===== config.mk =====
export PLATFORM = asap7
export DESIGN_NAME = pipeline_hazard_ctrl
export DESIGN_NICKNAME = d
export VERILOG_FILES = /design/src/rtl/pipeline_hazard_ctrl.sv
export SDC_FILE = /design/constraint.sdc
export NUM_CORES = 1
export LEC_CHECK = 0
export BUFFER_PORTS_ARGS = -buffer_cell BUFx2_ASAP7_75t_R
export CORE_ASPECT_RATIO = 0.75
export CORE_MARGIN = 1
export CORE_UTILIZATION = 54
export CORNER = WC
export CTS_CLUSTER_DIAMETER = 10
export DETAILED_ROUTE_END_ITERATION = 12
export GPL_ROUTABILITY_DRIVEN = 0
export MAX_ROUTING_LAYER = M5
export PLACE_DENSITY = 0.78
export SYNTH_ARGS = -nofsm -noshare
export SYNTH_HDL_FRONTEND = slang
export SYNTH_HIERARCHICAL = 1
export SYNTH_MINIMUM_KEEP_SIZE = 0
export SYNTH_SLANG_ARGS = --single-unit

===== constraint.sdc =====
# times in ps, capacitances in fF
create_clock -name clk -period 490 [get_ports clk]
set_input_delay 0 -clock clk [delete_from_list [all_inputs] [get_ports clk]]
set_output_delay 0 -clock clk [all_outputs]
set_load 5 [all_outputs]

===== src/rtl/pipeline_hazard_ctrl.sv =====
// pipeline_hazard_ctrl
//   Control shadow of an in-order pipeline. Tracks a per-stage tag
//   (valid, rd, wen, load, rs1/rs2 + use flags) and derives valids, the
//   front-end stall, load-use bubbles, redirect squashes, operand bypass
//   selects for the read stage and the register-file commit strobe.
//   Stage 0 is fetch, stage STAGES-1 is writeback.
// Ports
//   clk, rst               clock (rising), asynchronous active-high reset
//   f_*                    stage-0 instruction tag
//   redir_valid/_stage     redirect resolved this cycle and its stage index
//   stage_valid            per-stage valid bits
//   stall_f                hold stages 0..RD_STAGE
//   fwd_sel_a/_b           bypass select: 0 = regfile, k = stage RD_STAGE+k
//   commit_wen/_rd         register-file write strobe and address

// Per-stage producer compare against the operand-read stage sources.
module phc_stage_match (
  input  logic       valid,
  input  logic       wen,
  input  logic [4:0] rd,
  input  logic [4:0] rs1,
  input  logic [4:0] rs2,
  input  logic       use1,
  input  logic       use2,
  output logic       hit1,
  output logic       hit2
);
  logic wr_ok;
  // x0 is never a real producer
  assign wr_ok = valid && wen && (rd != 5'd0);
  assign hit1  = wr_ok && use1 && (rd == rs1);
  assign hit2  = wr_ok && use2 && (rd == rs2);
endmodule

module pipeline_hazard_ctrl #(
  parameter int STAGES     = 6,
  parameter int RD_STAGE   = 2,
  parameter int LOAD_STAGE = 4,
  parameter int SEL_W      = $clog2(STAGES - RD_STAGE)
) (
  input  logic                      clk,
  input  logic                      rst,
  input  logic                      f_valid,
  input  logic [4:0]                f_rs1,
  input  logic [4:0]                f_rs2,
  input  logic [4:0]                f_rd,
  input  logic                      f_use_rs1,
  input  logic                      f_use_rs2,
  input  logic                      f_wen,
  input  logic                      f_load,
  input  logic                      redir_valid,
  input  logic [$clog2(STAGES)-1:0] redir_stage,
  output logic [STAGES-1:0]         stage_valid,
  output logic                      stall_f,
  output logic [SEL_W-1:0]          fwd_sel_a,
  output logic [SEL_W-1:0]          fwd_sel_b,
  output logic                      commit_wen,
  output logic [4:0]                commit_rd
);
  localparam int RW = $clog2(STAGES);
  localparam int NB = STAGES - RD_STAGE - 1;     // producers younger than W..X
  localparam int NH = LOAD_STAGE - RD_STAGE - 1; // stages where load data is not ready

  typedef struct packed {
    logic       valid;
    logic [4:0] rd;
    logic [4:0] rs1;
    logic [4:0] rs2;
    logic       wen;
    logic       load;
    logic       use1;
    logic       use2;
  } tag_t;

  tag_t [STAGES-1:0] tag_q, tag_d;
  tag_t              f_tag, d2;
  logic [NB-1:0]     hit1, hit2;
  logic              hz, kill_rd;
  int                redir_i;
  logic              unused_tag_bits;

  assign f_tag = '{valid: f_valid, rd: f_rd, rs1: f_rs1, rs2: f_rs2,
                   wen: f_wen, load: f_load, use1: f_use_rs1, use2: f_use_rs2};
  assign d2      = tag_q[RD_STAGE];
  assign redir_i = 32'(redir_stage);

  // hit*[k] refers to stage RD_STAGE+1+k
  for (genvar k = 0; k < NB; k++) begin : g_match
    phc_stage_match u_match (
      .valid (tag_q[RD_STAGE+1+k].valid),
      .wen   (tag_q[RD_STAGE+1+k].wen),
      .rd    (tag_q[RD_STAGE+1+k].rd),
      .rs1   (d2.rs1),
      .rs2   (d2.rs2),
      .use1  (d2.use1),
      .use2  (d2.use2),
      .hit1  (hit1[k]),
      .hit2  (hit2[k])
    );
  end

  always_comb begin
    hz = 1'b0;
    for (int k = 0; k < NH; k++)
      if (tag_q[RD_STAGE+1+k].load && (hit1[k] || hit2[k])) hz = 1'b1;
    hz = hz && d2.valid;
  end

  // A squash past the read stage removes the consumer, so the stall is moot.
  assign kill_rd = redir_valid && (redir_stage > RW'(RD_STAGE));
  assign stall_f = hz && !kill_rd;

  // Scan oldest to youngest so the youngest matching producer wins.
  always_comb begin
    fwd_sel_a = '0;
    fwd_sel_b = '0;
    for (int k = NB - 1; k >= 0; k--) begin
      if (hit1[k]) fwd_sel_a = SEL_W'(k + 1);
      if (hit2[k]) fwd_sel_b = SEL_W'(k + 1);
    end
  end

  always_comb begin
    for (int i = 0; i < STAGES; i++) stage_valid[i] = tag_q[i].valid;
  end

  assign commit_wen = tag_q[STAGES-1].valid && tag_q[STAGES-1].wen &&
                      (tag_q[STAGES-1].rd != 5'd0);
  assign commit_rd  = tag_q[STAGES-1].rd;

  always_comb begin
    tag_d = tag_q;
    if (stall_f) begin
      // front end holds, a bubble enters the stage after the read stage
      tag_d[RD_STAGE+1] = '0;
      for (int i = RD_STAGE + 2; i < STAGES; i++) tag_d[i] = tag_q[i-1];
      // held entries younger than the redirecting stage are dropped in place
      if (redir_valid)
        for (int i = 0; i <= RD_STAGE; i++)
          if (i < redir_i) tag_d[i].valid = 1'b0;
    end else begin
      tag_d[0] = f_tag;
      for (int i = 1; i < STAGES; i++) tag_d[i] = tag_q[i-1];
      // entries landing at or before the redirecting stage are wrong-path
      if (redir_valid)
        for (int i = 1; i < STAGES; i++)
          if (i <= redir_i) tag_d[i].valid = 1'b0;
    end
  end

  always_ff @(posedge clk or posedge rst) begin
    if (rst) tag_q <= '0;
    else     tag_q <= tag_d;
  end

  // source fields of the last stage are carried but never consulted
  assign unused_tag_bits = ^{tag_q[STAGES-1].rs1, tag_q[STAGES-1].rs2,
                             tag_q[STAGES-1].load, tag_q[STAGES-1].use1,
                             tag_q[STAGES-1].use2};
endmodule

==> run summary, run 1 <==
Fin cells - 704
Final WL - 1340 um
Antenna diode count - 0
Cell variety after synth - 29
Status - complete, but fails checks
# rows - 33
Largest area contributor in the netlist - DFFASRHQNx1
CP startpoint kind - register
CTS buffer count - 9
Synth top area share - 0.506
Worst Setup End Kind - register
FILL cells - 495
Global-route wire length before repair - 2090 um
Area Overhead vs Synth - 30.2%
CP peak stage delay - 100 ps
Synth Instances - 420
Worst-path maximum fanout - 5
DRT antenna net count - 0
Share of layout cells above drive strength 1 - 0.417
Power density cells - 3520 mW/mm2
Static leakage - 0.824 uW
Detail-routed via count per cell - 6.85
Measured slew at the worst slew-check pin - 209 ps
#FFs+latches synth - 82
Headroom to the max-slew limit - 0.346
Final setup violation count - 72
Max Clock Skew - 6.44 ps
WL/cell - 1.91 um
Layout Nets - 660
Vias in the first global route - 4337
Hold slack - 8.68 ps
Die ar. - 161 um2
Clock Tree Buf Depth - 2
Dpl ws - -38.7 ps
Total number of vias - 4822
Max Transition Viols Final - 0
# clock sinks - 82
Power Total - 281 uW
Clk Latency, worst-skew pair - 93 ps
Inst Count DP - 595
Die X - 14.3 um
Residual DRC - 0
Worst endpoint data arrival time - 630 ps
Max_cap viols - 0
Slowest CP cell - DFFASRHQNx1
Total GRT Usage - 0.133
Most common cell on crit path - INVx2
Crit path kind - reg -> reg
Starting DRT DRC Count - 127
Hold Vio Cnt, Final - 0
I/O Buffers - 42
Post-synthesis sequential area ratio - 0.506
Worst Path Required - 554 ps
Critical path cell sequence - INVx2, OR5x1, AND5x1, AND5x2, NOR2x2, OR4x1, INVx2, BUFx12f, BUFx3, BUFx6f, OA21x2
Die height - 11.2 um
CTS tree - done
Fin crit period - 566 ps
RSZ-0062 raised after global routing - yes
Peak supply drop - 1.57 mV
Core ar. - 109 um2
H-tree levels - 3
Starting Density - 0.562
Worst setup margin - -76.4 ps
Largest net degree at the start of global routing - 45
Cell area after synthesis - 61.4 um2
Failing checks - setup timing
Drt pass-1 iters - 4
Clk root buf - BUFx4
Yosys Warn Count - 35
Clk pin slew, worst setup/hold paths - 36 ps
Avg Cell Area, Syn - 0.146 um2
Fmax - 1770 MHz
Detailed Place HPWL - 819 um
Hold WC Path Type - in -> reg
Tcrit/Tclk final - 1.16
Top cells by area, synth - DFFASRHQNx1 (51%), OR5x1 (7.8%), INVx1 (7.0%)
GR Overflow Total - 0
# IOs - 43
## power by group
part           switching [uW]  internal, uW  total, uW
Combinational            30.1          25.4       56.0
Clock                    49.1          44.6       93.7
Sequential               2.88           129        132
## kinds of logic after synthesis
| group | synth area share |
|---|---|
| flip-flops | 0.506 |
| buffers and inverters | 0.127 |
| AND/OR/NAND/NOR | 0.180 |
| other | 0.000712 |
| XOR/XNOR | 0.0563 |
| AO/OA/AOI/OAI | 0.130 |
## flip-flops by register name, summed over array words and instances, names as in the netlist
| name | flops |
|---|---|
| tag_q | 52 |
| commit_rd | 5 |
| d2 | 19 |
| stage_valid | 6 |
## synthesized netlist by cell type
library cell	count
AOI22x1	3
BUFx4f	2
OA21x2	40
OR3x1	2
XNOR2x1	6
AND3x1	4
NAND3x1	1
INVx1	98
OR2x2	1
AO32x1	1
OA211x2	2
TIEHIx1	1
AND5x2	3
AOI21x1	3
BUFx2	39
DFFASRHQNx1	82
AND4x1	6
AND5x1	24
AO21x1	24
OA222x2	3
BUFx3	3
XNOR2x2	15
OR4x1	1
OAI21x1	1
AND2x2	8
NOR2x1	2
OR5x1	41
BUFx6f	1
NAND2x1	3
## per-stage QoR
step	TNS [ps]	instance area (um2)	util
6_report	-3765	80.0	0.732
5_1_grt	-4560	80.0	0.732
4_1_cts	-2349	78.7	0.721
3_5_place_dp	-1833	69.6	0.638
3_3_place_gp	-1241	69.6	0.638
2_1_floorplan	-667	65.8	-
## routing by layer
| layer | vias to the layer above | GRT usage | routed length (um) |
|---|---|---|---|
| M1 | 1775 | - | - |
| M2 | 2632 | 0.242 | 463 |
| M3 | 389 | 0.204 | 669 |
| M4 | 26 | 0.0358 | 187 |
| M5 | 0 | 0.0199 | 24 |
| M6 | 0 | - | 0 |
| M7 | - | - | 0 |
## worst paths after layout
path | startpoint | end | slack (ps) | cells after the start
hold reg to reg | tag_q[83] | tag_q[103] | 75 | 1
setup reg to reg | tag_q[78] | d2[10] | -76 | 11
hold / removal | redir_stage[1] | stage_valid[1] | 9 | 5
min in group asynchronous | rst | stage_valid[5] | 25 | 5
max in group asynchronous | rst | d2[15] | 309 | 6
setup / recovery | tag_q[78] | d2[10] | -76 | 11
## timing repair
action / in CTS / in global routing
setup endpoints to repair: 63 / 72
pin swaps: 2 / 2
hold endpoints to repair: 62 / 0
cloned: 3 / 2
resized for setup: 30 / 21
setup buffers: 8 / 6
hold buffers: 76 / 0
## final cells by class
| class | count | area, um2 | share of cell area |
|---|---|---|---|
| flip-flops and latches | 82 | 31.1 | 0.389 |
| clock buffers | 14 | 1.55 | 0.0193 |
| well taps | 66 | 1.92 | 0.0241 |
| multi-input cells | 195 | 23.2 | 0.291 |
| clock inverters | 1 | 0.0875 | 0.00109 |
| inverters | 98 | 4.45 | 0.0556 |
| repair buffers | 166 | 14.0 | 0.176 |
| tie cells | 82 | 3.59 | 0.0449 |
## critical path: cells and delay by family (launching register included)
family                 cells  cell delay [ps]
AND/OR/NAND/NOR            5              259
buffers and inverters      5              144
flip-flops                 1              100
AO/OA/AOI/OAI              1               31
## cells in the final DEF (no fill, tap or decap), types with 5 or more instances in the layout
cell type | netlist | final
AND2x4 | 0 | 7
AND4x1 | 6 | 5
AND5x1 | 24 | 24
AO21x1 | 24 | 24
BUFx2 | 39 | 142
BUFx3 | 3 | 7
BUFx4 | 0 | 9
BUFx6f | 1 | 13
DFFASRHQNx1 | 82 | 82
INVx1 | 98 | 88
INVx2 | 0 | 9
OA21x2 | 40 | 40
OR5x1 | 41 | 41
TIEHIx1 | 1 | 82
XNOR2x1 | 6 | 6
XNOR2x2 | 15 | 15
(Power assumes the default switching activity.)
==> run 2: changes to the inputs <==
MAX_ROUTING_LAYER = not set   (was M5)
==> run summary, run 2 (synthesis gave the netlist of run 1 again) <==
Worst Path Required - 490 ps (-64 ps)
Max Clock Skew - 6.71 ps (+0.269 ps)
Worst endpoint data arrival time - 560 ps (-70 ps)
Static leakage - 0.808 uW (-1.9%)
Area Overhead vs Synth - 29.0%
Total GRT Usage - 0.103 (-0.0301)
H-tree levels - 3 (unchanged)
Biggest register - tag_q
Max reg flops - 52 (unchanged)
Tcrit/Tclk final - 1.14 (-0.0138)
CTS buffer count - 9 (unchanged)
Vias in the first global route - 4436 (+2.3%)
Max Transition Viols Final - 0 (unchanged)
Fmax - 1790 MHz (+1.2%)
Peak supply drop - 1.54 mV (-2.0%)
Global-route wire length before repair - 2130 um (+1.7%)
Area after DPL - 69.6 um2 (unchanged)
Worst-path maximum fanout - 4 (-1)
Status - complete, but fails checks
Die height - 11.2 um (unchanged)
Total number of vias - 4866 (+0.91%)
Worst Path Buf+Inv - 4 (-1)
RSZ-0062 raised after global routing - yes
Die X - 14.3 um (unchanged)
# rows - 33 (unchanged)
Most frequent cells in the layout - BUFx2 (136), INVx1 (88), DFFASRHQNx1 (82), TIEHIx1 (82), OR5x1 (41)
Hold slack - 7.65 ps (-1.03 ps)
Clk root buf - BUFx4
Max_cap viols - 0 (unchanged)
Critical path cell sequence - INVx2, OR5x1, AND5x1, AND5x2, NOR2x2, OR4x1, INVx2, BUFx12f, BUFx12f
Slowest CP cell - DFFASRHQNx1
Antenna diode count - 0 (unchanged)
Post-route design area - 79.2 um2 (-0.97%)
Fin crit period - 560 ps (-6.74 ps)
Clk Latency, worst-skew pair - 93 ps (about the same)
DRT antenna net count - 0 (unchanged)
Detail-routed via count per cell - 6.97 (+1.8%)
Failing checks - setup timing
Hold WC Path Type - in -> reg
Power density cells - 3380 mW/mm2 (-4.0%)
CP peak stage delay - 102 ps (+2 ps)
# clock sinks - 82 (unchanged)
Drt pass-1 iters - 4 (unchanged)
Share of layout cells above drive strength 1 - 0.411 (-0.00554)
Largest net degree at the start of global routing - 45 (unchanged)
Clock Tree Buf Depth - 2 (unchanged)
Worst Setup End Kind - output port
Clk pin slew, worst setup/hold paths - 37 ps (about the same)
# IOs - 43 (unchanged)
Die ar. - 161 um2 (unchanged)
Measured slew at the worst slew-check pin - 218 ps (+8.31 ps)
I/O Buffers - 42 (unchanged)
Cell family with most CP delay - simple AND/OR/NAND/NOR gates
Final WL - 1380 um (+2.8%)
CTS tree - done
Starting Density - 0.562 (unchanged)
GR Overflow Total - 0 (unchanged)
Core ar. - 109 um2 (unchanged)
Worst setup margin - -69.7 ps (+6.74 ps)
Starting DRT DRC Count - 93 (-27%)
Detailed Place HPWL - 848 um (+3.5%)
Layout Nets - 655 (-0.76%)
Headroom to the max-slew limit - 0.320 (-0.0260)
Commonest non-fill, non-tap cell in the layout - BUFx2
Crit path kind - reg -> out
Residual DRC - 0 (unchanged)
Final setup violation count - 71 (-1.4%)
Hold Vio Cnt, Final - 0 (unchanged)
WL/cell - 1.98 um (+3.7%)
CP startpoint kind - register
[run 2: changes by cell type in the layout (fill, tap and decap cells not counted), sizes merged]
cell,previous run,this run
OR2,2,3
BUF,180,171
INV,99,101
[run 2: stage by stage]
step           instances  utilization  TNS, ps  power [uW]  setup WS [ps]
2_1_floorplan        501            -     -667         173          -16.9
3_3_place_gp         595        0.638    -1236         180          -24.4
3_5_place_dp         595        0.638    -2161         181          -45.7
4_1_cts              694        0.716    -2642         266          -69.2
5_1_grt              698        0.725    -3706         276          -84.1
6_report             698        0.725    -3028         268          -69.7
[run 2: metal layers]
layer	vias up	GRT usage	wire length, um
M1	1765	-	-
M4	37	0.0390	216
M5	0	0.0250	28
M2	2602	0.229	452
M7	-	0	0
M3	462	0.213	683
M6	0	0	0
[run 2: tightest hold or removal path: cells and delay by family]
family | cells | cell delay, ps
buffers and inverters | 2 | 49
AND/OR/NAND/NOR | 1 | 28
AO/OA/AOI/OAI | 2 | 51
[run 2: area by class of cell]
| class | count | area [um2] |
|---|---|---|
| sequential | 82 | 31.1 |
| fill | 485 | 30.0 |
| multi-input combinational | 196 | 23.4 |
| timing repair buffer | 160 | 13.4 |
| inverter | 98 | 4.45 |
| tie | 82 | 3.59 |
| tap | 66 | 1.92 |
| clock buffer | 11 | 1.06 |
| clock inverter | 3 | 0.219 |
[run 2: report_power, final]
group | internal [uW] | leakage, uW | switching, uW | total, uW
Sequential | 129 | 0.203 | 2.86 | 132
Combinational | 24.9 | 0.586 | 30.0 | 55.5
Clock | 31.0 | 0.0199 | 49.6 | 80.6
Total | 184 | 0.808 | 82.4 | 268
[run 2: path summary, 6_finish.rpt]
path                       slack [ps]  cells past startpoint           start        endpoint
setup / recovery                  -70                      9       tag_q[78]         stall_f
max in group asynchronous         304                      6             rst       tag_q[77]
hold / removal                      8                      5  redir_stage[2]  stage_valid[1]
min in group asynchronous          26                      5             rst       tag_q[28]
setup reg to reg                  -69                     11       tag_q[78]           d2[2]
hold reg to reg                    70                      1       tag_q[83]      tag_q[103]
[run 2: what timing repair did]
| action | CTS | global route |
|---|---|---|
| endpoints found under the hold margin | 62 | 0 |
| setup endpoints to repair | 68 | 72 |
| hold buffers | 76 | 0 |
| pin swaps | 3 | 6 |
| gates cloned | 3 | 2 |
| gates resized for setup | 33 | 22 |
| setup buffers | 6 | 4 |
==> run 3: changes to the inputs <==
ABC_CLOCK_PERIOD_IN_PS = 645   (was not set)
CORE_UTILIZATION = 60   (was 54)
PLACE_DENSITY = 0.82   (was 0.78)
clock period = 645 ps   (was 490 ps; I/O delays follow)
==> run summary, run 3 (synthesis gave the netlist of run 1 again) <==
Worst setup margin - 18.0 ps (+87.7 ps)
Fin cells - 661 (-5.3%)
Clock Tree Buf Depth - 2 (unchanged)
Hold WC Path Type - in -> reg
Clk root buf - BUFx4
WHS Path Cells - 5 (unchanged)
Biggest register - tag_q
CTS tree - done
Max Clock Skew - 6.36 ps (-0.352 ps)
Max_cap viols - 0 (unchanged)
Worst-path maximum fanout - 40 (+36)
Max Transition Viols Final - 0 (unchanged)
Static leakage - 0.650 uW (-20%)
Vias in the first global route - 4242 (-4.4%)
Power density cells - 2930 mW/mm2 (-13%)
CTS buffer count - 9 (unchanged)
RR Endpoint - stage_valid[0]
DRT antenna net count - 0 (unchanged)
Share of layout cells above drive strength 1 - 0.367 (-0.0446)
Largest net degree at the start of global routing - 60 (+33%)
CP startpoint kind - register
Power Total - 218 uW (-19%)
Layout Nets - 618 (-5.6%)
Starting Density - 0.612 (+0.0499)
Slowest CP cell - DFFASRHQNx1
Commonest non-fill, non-tap cell in the layout - BUFx2
Hold Vio Cnt, Final - 0 (unchanged)
Antenna diode count - 0 (unchanged)
I/O Buffers - 42 (unchanged)
Die X - 13.7 um (-4.4%)
Crit path kind - reg -> out
Total GRT Usage - 0.106 (+0.00225)
# IOs - 43 (unchanged)
Clk pin slew, worst setup/hold paths - 39 ps (+2 ps)
Min-Delay Startpoint - redir_stage[2]
Fmax - 1590 MHz
Critical path cell sequence - INVx1, XNOR2x1, AND5x1, AND5x2, NOR2x1, OR4x1, INVx2, BUFx6f, BUFx3
# rows - 32 (-3.0%)
Dpl ws - 69.2 ps (+115 ps)
RSZ-0062 raised after global routing - no
Starting DRT DRC Count - 217 (+130%)
Setup TNS - 0 ps (+3028 ps)
Tcrit/Tclk final - 0.972
Clk Latency, worst-skew pair - 93 ps (about the same)
Total number of vias - 4607 (-5.3%)
Post-route design area - 74.5 um2 (-5.9%)
Fin crit period - 627 ps
Hold Path End - stage_valid[1]
GR Overflow Total - 0 (unchanged)
Worst Path Required - 645 ps (+155 ps)
Reg2reg setup slack - 44 ps (+112 ps)
Setup bufs post-CTS - 0 (-6)
Worst endpoint data arrival time - 627 ps (+67 ps)
Die ar. - 147 um2 (-8.4%)
# clock sinks - 82 (unchanged)
Multi-input logic area - 22.5 um2 (-3.9%)
Drt pass-1 iters - 4 (unchanged)
Headroom to the max-slew limit - 0.141 (-0.179)
Area after DPL - 67.1 um2 (-3.7%)
Measured slew at the worst slew-check pin - 275 ps (+57.4 ps)
Die height - 10.8 um (-4.2%)
R2R depth - 9 (-2)
Worst Setup End Kind - output port
Status - finished clean
Detailed Place HPWL - 770 um (-9.2%)
CP peak stage delay - 93 ps (-9 ps)
Reg area - 31.1 um2 (unchanged)
Area Overhead vs Synth - 21.3%
Global-route wire length before repair - 2020 um (-5.1%)
Most frequent cells in the layout - BUFx2 (123), INVx1 (92), DFFASRHQNx1 (82), TIEHIx1 (82), OR5x1 (41)
Core ar. - 100 um2 (-8.2%)
FF-to-FF Start - tag_q[76]
H-tree levels - 3 (unchanged)
Max reg flops - 52 (unchanged)
Peak supply drop - 1.16 mV (-24%)
Inst Count DP - 570 (-4.2%)
WL/cell - 1.85 um (-6.6%)
Residual DRC - 0 (unchanged)
Final WL - 1220 um (-12%)
FILL cells - 475 (-2.1%)
Final setup violation count - 0 (-100%)
Detail-routed via count per cell - 6.97 (about the same)
==> run 3: cell types whose count changed in the layout (fill, tap and decap cells not counted), sizes merged <==
cell / delta
OR2: -2
BUF: -34
INV: +1
==> run 3: worst max-delay path, delay by kind of cell, from the launching register on <==
kind / cells / cell delay (ps)
xor+xnor: 1 / 43
buf+inv: 4 / 161
flops: 1 / 93
simple gates: 4 / 227
==> run 3: cell type report <==
cell class	instances	share of cell area
multi-input combinational	194	0.302
inverter	98	0.0589
clock buffer	12	0.0202
sequential	82	0.417
timing repair buffer	125	0.123
tap	64	0.0250
tie	82	0.0481
clock inverter	4	0.00509
==> run 3: layer usage <==
layer  track usage  vias to the layer above  wire (um)
M1               -                     1693          -
M3           0.220                      382        624
M7               0                        -          0
M2           0.242                     2494        410
M6               0                        0          0
M4          0.0273                       38        152
M5          0.0270                        0         33
==> run 3: through the flow <==
| step | utilization | hold slack [ps] |
|---|---|---|
| 3_5_place_dp | 0.668 | 36.5 |
| 2_1_floorplan | - | -7.64 |
| 3_3_place_gp | 0.668 | 36.0 |
| 6_report | 0.743 | 6.65 |
| 5_1_grt | 0.743 | 3.98 |
| 4_1_cts | 0.742 | 3.08 |
==> run 3: worst max path at each step <==
stage	startpoint	end	slack, ps	cells after the start
after floorplan	d2[13]	d2[10]	105	9
after global placement	d2[13]	stage_valid[0]	77	8
after detailed placement	d2[13]	stage_valid[0]	69	8
after CTS	tag_q[75]	stall_f	2	9
after global routing	tag_q[78]	stall_f	0.09	9
final	tag_q[76]	stall_f	18	9
==> run 3: power breakdown <==
group,leakage [uW],internal (uW),total [uW],switching [uW]
Clock,0.0330,36.8,78.4,41.6
Combinational,0.414,17.1,39.6,22.0
Sequential,0.203,97.6,100,2.15
Total,0.650,152,218,65.8
==> run 3: timing repair <==
action,in CTS,in global routing
cloned,0,0
endpoints found under the setup margin,1,1
hold buffers,75,0
hold endpoints to repair,82,0
resized for setup,3,3
